--- src/rtl/cdb_arbiter.sv ---
// Common data bus arbiter: two producer FIFOs (ALU, LSB) drained round-robin,
// one registered broadcast per cycle, flushed on a branch mispredict.
module cdb_arbiter #(
   parameter int unsigned DATA_W = 32,
   parameter int unsigned TAG_W  = 5,
   parameter int unsigned DEPTH  = 4
) (
   input  logic              clk,
   input  logic              rst,
   input  logic              rdy,
   input  logic              jump_wrong,
   input  logic              alu_push,
   input  logic [DATA_W-1:0] alu_value,
   input  logic [TAG_W-1:0]  alu_rename,
   output logic              alu_full,
   input  logic              lsb_push,
   input  logic [DATA_W-1:0] lsb_value,
   input  logic [TAG_W-1:0]  lsb_rename,
   output logic              lsb_full,
   output logic              cdb_valid,
   output logic [DATA_W-1:0] cdb_value,
   output logic [TAG_W-1:0]  cdb_rename,
   output logic              overflow_err
);

   localparam int unsigned PTR_W = $clog2(DEPTH);
   localparam int unsigned ENT_W = TAG_W + DATA_W;
   localparam logic [PTR_W:0] FULL_CNT = (PTR_W + 1)'(DEPTH);

   // Index 0 is the ALU FIFO, index 1 the LSB FIFO.
   typedef enum logic {SrcAlu, SrcLsb} src_e;

   logic [ENT_W-1:0] mem_q    [2][DEPTH];
   logic [PTR_W-1:0] wr_ptr_q [2];
   logic [PTR_W-1:0] rd_ptr_q [2];
   logic [PTR_W:0]   cnt_q    [2];
   src_e             last_grant_q;

   logic              cdb_valid_q;
   logic [DATA_W-1:0] cdb_value_q;
   logic [TAG_W-1:0]  cdb_rename_q;
   logic              overflow_q;

   logic             active;
   logic [1:0]       push_req;
   logic [1:0]       full;
   logic [1:0]       nonempty;
   logic [1:0]       do_push;
   logic [1:0]       do_pop;
   logic [ENT_W-1:0] push_ent [2];
   logic [ENT_W-1:0] head     [2];
   logic [ENT_W-1:0] grant_ent;
   logic             overflow_set;

   assign active      = rdy && !jump_wrong;
   assign push_req    = {lsb_push, alu_push};
   assign push_ent[0] = {alu_rename, alu_value};
   assign push_ent[1] = {lsb_rename, lsb_value};

   always_comb begin
      for (int i = 0; i < 2; i++) begin
         full[i]     = (cnt_q[i] == FULL_CNT);
         nonempty[i] = (cnt_q[i] != '0);
         head[i]     = mem_q[i][rd_ptr_q[i]];
         // Full is judged on pre-edge state, so a push into a full FIFO is
         // dropped even when that FIFO is popped in the same cycle.
         do_push[i]  = active && push_req[i] && !full[i];
      end
      do_pop[0]    = active && nonempty[0] && (!nonempty[1] || last_grant_q == SrcLsb);
      do_pop[1]    = active && nonempty[1] && (!nonempty[0] || last_grant_q == SrcAlu);
      grant_ent    = do_pop[1] ? head[1] : head[0];
      overflow_set = active && |(push_req & full);
   end

   always_ff @(posedge clk) begin
      for (int i = 0; i < 2; i++) begin
         if (do_push[i]) begin
            mem_q[i][wr_ptr_q[i]] <= push_ent[i];
         end
      end
   end

   always_ff @(posedge clk or negedge rst) begin
      if (!rst) begin
         for (int i = 0; i < 2; i++) begin
            wr_ptr_q[i] <= '0;
            rd_ptr_q[i] <= '0;
            cnt_q[i]    <= '0;
         end
         last_grant_q <= SrcLsb;
         cdb_valid_q  <= 1'b0;
         cdb_value_q  <= '0;
         cdb_rename_q <= '0;
         overflow_q   <= 1'b0;
      end else if (jump_wrong) begin
         for (int i = 0; i < 2; i++) begin
            wr_ptr_q[i] <= '0;
            rd_ptr_q[i] <= '0;
            cnt_q[i]    <= '0;
         end
         cdb_valid_q <= 1'b0;
      end else if (!rdy) begin
         cdb_valid_q <= 1'b0;
      end else begin
         for (int i = 0; i < 2; i++) begin
            if (do_push[i]) begin
               wr_ptr_q[i] <= wr_ptr_q[i] + PTR_W'(1);
            end
            if (do_pop[i]) begin
               rd_ptr_q[i] <= rd_ptr_q[i] + PTR_W'(1);
            end
            cnt_q[i] <= cnt_q[i] + (PTR_W + 1)'(do_push[i]) - (PTR_W + 1)'(do_pop[i]);
         end
         if (|do_pop) begin
            cdb_valid_q  <= 1'b1;
            cdb_value_q  <= grant_ent[DATA_W-1:0];
            cdb_rename_q <= grant_ent[ENT_W-1:DATA_W];
            last_grant_q <= do_pop[1] ? SrcLsb : SrcAlu;
         end else begin
            cdb_valid_q <= 1'b0;
         end
         if (overflow_set) begin
            overflow_q <= 1'b1;
         end
      end
   end

   assign alu_full     = full[0];
   assign lsb_full     = full[1];
   assign cdb_valid    = cdb_valid_q;
   assign cdb_value    = cdb_value_q;
   assign cdb_rename   = cdb_rename_q;
   assign overflow_err = overflow_q;

endmodule

--- config.mk ---
export PLATFORM = ihp-sg13g2
export DESIGN_NAME = cdb_arbiter
export DESIGN_NICKNAME = d
export VERILOG_FILES = /design/src/rtl/cdb_arbiter.sv
export SDC_FILE = /design/constraint.sdc
export NUM_CORES = 1
export LEC_CHECK = 0
export BUFFER_PORTS_ARGS = -buffer_cell sg13g2_buf_2
export CORE_ASPECT_RATIO = 0.8
export CORE_UTILIZATION = 35
export CTS_BUF_LIST = sg13g2_buf_2
export DETAILED_ROUTE_END_ITERATION = 8
export SETUP_SLACK_MARGIN = 0.15
export SYNTH_ARGS = -nofsm -noshare
export SYNTH_HDL_FRONTEND = slang
export SYNTH_SLANG_ARGS = --single-unit
--- constraint.sdc ---
create_clock -name clk -period 1.29 [get_ports clk]
set_input_delay 0.258 -clock clk [delete_from_list [all_inputs] [get_ports clk]]
set_output_delay 0.258 -clock clk [all_outputs]
set_load 0.005 [all_outputs]
==> flow_summary_export.csv <==
group,metric,value,unit
sta,finalSetupViolCount,3,
power_and_ir_drop,p_leak,2998,nW
layout,area_growth,29.63,%
yosys,synth_cells,1035,
worst_setup_path,cp-end-kind,"register",
sta,drv_fanout,1,
route,num_vias,9865,
global_route,grt_usage,0.06799,
power_and_ir_drop,sw_frac_of_total,0.1890,
sta,slew_headroom,0.8976,
clocking,cts_tree,"built",
placement,gp_congestion,0.4793,
sta,final_max_slew_viol_count,0,
run,cap_violations,0,
floorplan,rows,67,
sta,period_needed,1.299,ns
clocking,clk_latency,0.55,ns
floorplan,nWellTaps,0,
sta,fin_tns_setup,-0.01940,ns
worst_setup_path,critPathLaunchType,"register",
clocking,htreeDepth,4,
status,violations,"max-fanout violations, negative setup slack",
global_route,antenna_found_initial,1,
power_and_ir_drop,comb_power_share,0.155,
yosys,ys_seq_area_frac,0.5984,
floorplan,initial_core_util,0.3545,
global_route,grt-ovfl-total,0,
sta,timing.final.ws_setup,-0.009177,ns
sta,rsz0062_at_grt,"yes",
floorplan,die-height,290.9,microns
sta,fin_crit_sh,1.007,
placement,numPortBuffers,120,
yosys,yosysUniqueCellTypes,34,
sta,hold_viol,0,
clocking,cts_buffers,103,
clocking,cts-root-buf,"buf_2",
power_and_ir_drop,pwr-share-seq,0.681,
clocking,clock_path_buffers,3,
worst_setup_path,arrival,1.71,ns
route,drt_pass1_iterations,4,
route,via_per_inst,5.420,
power_and_ir_drop,p_int,22.14,mW
yosys,synthTopCellsByArea,"dfrbpq_1, mux2_1, mux4_1",
sta,fin_skew,0.04226,ns
route,drc,0,
route,wl_metal4,403,microns
yosys,syn_area,28650,sq um
sta,worst_slew_pin_slew,0.2567,ns
layout,fin_nets,1857,
yosys,synth_most_common_cell,"dfrbpq_1",
min_path,hp-class,"in2reg",
yosys,ys_ff_latch,350,
yosys,synth_top_flop_cell,"dfrbpq_1",
worst_setup_path,critical_path_class,"reg2reg",
yosys,synth.top_cell.area_share,0.5984,
status,status,"finished, violations left",
placement,hpwl,40430,microns
layout,finish.utilization,0.4595,
route,wl_metal3,26260,microns
layout,n_antenna_cell,0,
power_and_ir_drop,clkPwrFrac,0.165,
route,drt-metal2-wl,27590,microns
floorplan,dieWidth,354.9,microns
floorplan,core_region_area,80840,sq um
layout,stdcell_area,37140,sq um
sta,fmax,769.7,MHz
sta,whs,0.08513,ns
route,drt_wl_total,54290,microns
yosys,synthTopCellsByCount,"dfrbpq_1, mux2_1, nor2_1, mux4_1, nor3_1",
route,post_drt_wl_per_cell,29.83,microns
worst_setup_path,crit_required,1.70,ns
yosys,yosys.area.top_type,"dfrbpq_1",
placement,place_ws,-0.1066,ns
power_and_ir_drop,p_sw,5.161,mW
yosys,ys_warn_count,1,
layout,drive_above_1_share,0.2742,
global_route,grt_pass1_vias,11160,
clocking,clk_pin_slew,0.06,ns
power_and_ir_drop,pwr_density_cell,735.0,nW/um^2
global_route,grt_pass1_wl,80950,microns
clocking,cts.sinks,350,
placement,dpl_cell_area,32580,sq um
power_and_ir_drop,irDropWorstVdd,0.01133,V
route,ant_nets,0,
yosys,postSynthAreaPerCell,27.69,sq um
route,drt_iter0_drc,362,
global_route,grt_max_degree,17,
worst_setup_path,crit_fanout,7,
floorplan,dieArea,103300,sq um
floorplan,pin_count,121,
## power by group through the flow
| stage | Clock, mW | Sequential, mW | Combinational [mW] |
|---|---|---|---|
| finish | 4.50 | 18.6 | 4.22 |
| floorplan | 0 | 18.3 | 2.31 |
| CTS | 4.54 | 18.6 | 4.03 |
| detailed placement | 0 | 18.7 | 3.47 |
| global placement | 0 | 18.7 | 3.43 |
| global route | 5.06 | 18.7 | 4.64 |
## final cells by class
class	count	area, sq um
clock buffer	113	1025
timing repair buffer	418	5835
tie	296	2148
sequential	350	17220
fill	4525	43700
inverter	22	119.8
multi-input combinational	586	10600
clock inverter	35	197.8
## per-stage QoR
stage               total power [mW]  std cells
floorplan                      20.65       1330
global placement               22.11       1518
detailed placement             22.21       1518
CTS                            27.14       1789
global route                   28.44       1820
finish                         27.30       1820
## worst paths after layout
check                      cells past startpoint       endpoint          from  slack [ns]
max                                            9  cdb_value[22]      cnt_q[3]      -0.009
min                                            4   overflow_err      alu_push        0.09
max reg2reg                                    9  cdb_value[22]      cnt_q[3]      -0.009
min reg2reg                                    1   mem_q[0][74]  mem_q[0][74]        0.32
max in group asynchronous                      3  cdb_value[10]           rst        0.61
min in group asynchronous                      2      cdb_valid           rst        0.37
## worst max-delay path, cell delays in order, from the launching register on
cell and delay (ns):
dfrbpq_2 0.20, buf_2 0.08, buf_8 0.08, buf_8 0.07
or3_1 0.19, a221oi_1 0.17, buf_4 0.18, buf_8 0.09
a22oi_1 0.07, o21ai_1 0.06
## cells in the final DEF, fill, tap and decap left out, types with 12 or more instances in the layout
cell type / n
nor2_1: 42
nor2_2: 53
mux4_1: 74
o21ai_1: 18
inv_1: 53
buf_16: 14
mux2_1: 300
nor3_2: 30
buf_2: 253
a22oi_1: 12
dlygate4sd3_1: 78
buf_8: 72
tiehi: 296
dfrbpq_1: 309
dfrbpq_2: 41
buf_4: 18
buf_1: 96
## flip-flops by register name, indices dropped and copies added (netlist names)
| name | flops |
|---|---|
| cnt_q | 6 |
| mem_q | 296 |
| cdb_valid | 1 |
| overflow_err | 1 |
| cdb_rename | 5 |
| rd_ptr_q | 4 |
| last_grant_q | 1 |
| cdb_value | 32 |
| wr_ptr_q | 4 |
## routing by layer
layer,GRT usage,up-vias,part of all wire
Metal1,-,5327,-
Metal2,0.1527,4457,0.51
Metal3,0.1216,77,0.48
Metal4,0,4,0.0074
Metal5,0,-,0.00066
## repair_timing
item                                   in CTS  in global routing
pin swaps                                  72                 24
hold buffers                               77                  1
setup endpoints to repair                 301                352
gates resized for setup                   170                 59
endpoints found under the hold margin     305                  1
setup buffers                              46                 30
## cell families (layout without fill, tap and decap cells)
family / after synthesis / after routing / synth area share
flops: 350 / 350 / 0.5984
compound gates: 45 / 45 / 0.01600
simple gates: 160 / 160 / 0.04635
other cells: 1 / 296 / 0.0002533
mux: 374 / 374 / 0.2884
buf+inv: 98 / 588 / 0.04711
xor+xnor: 7 / 7 / 0.003546
Note: power is estimated with default switching activity, not from simulation.
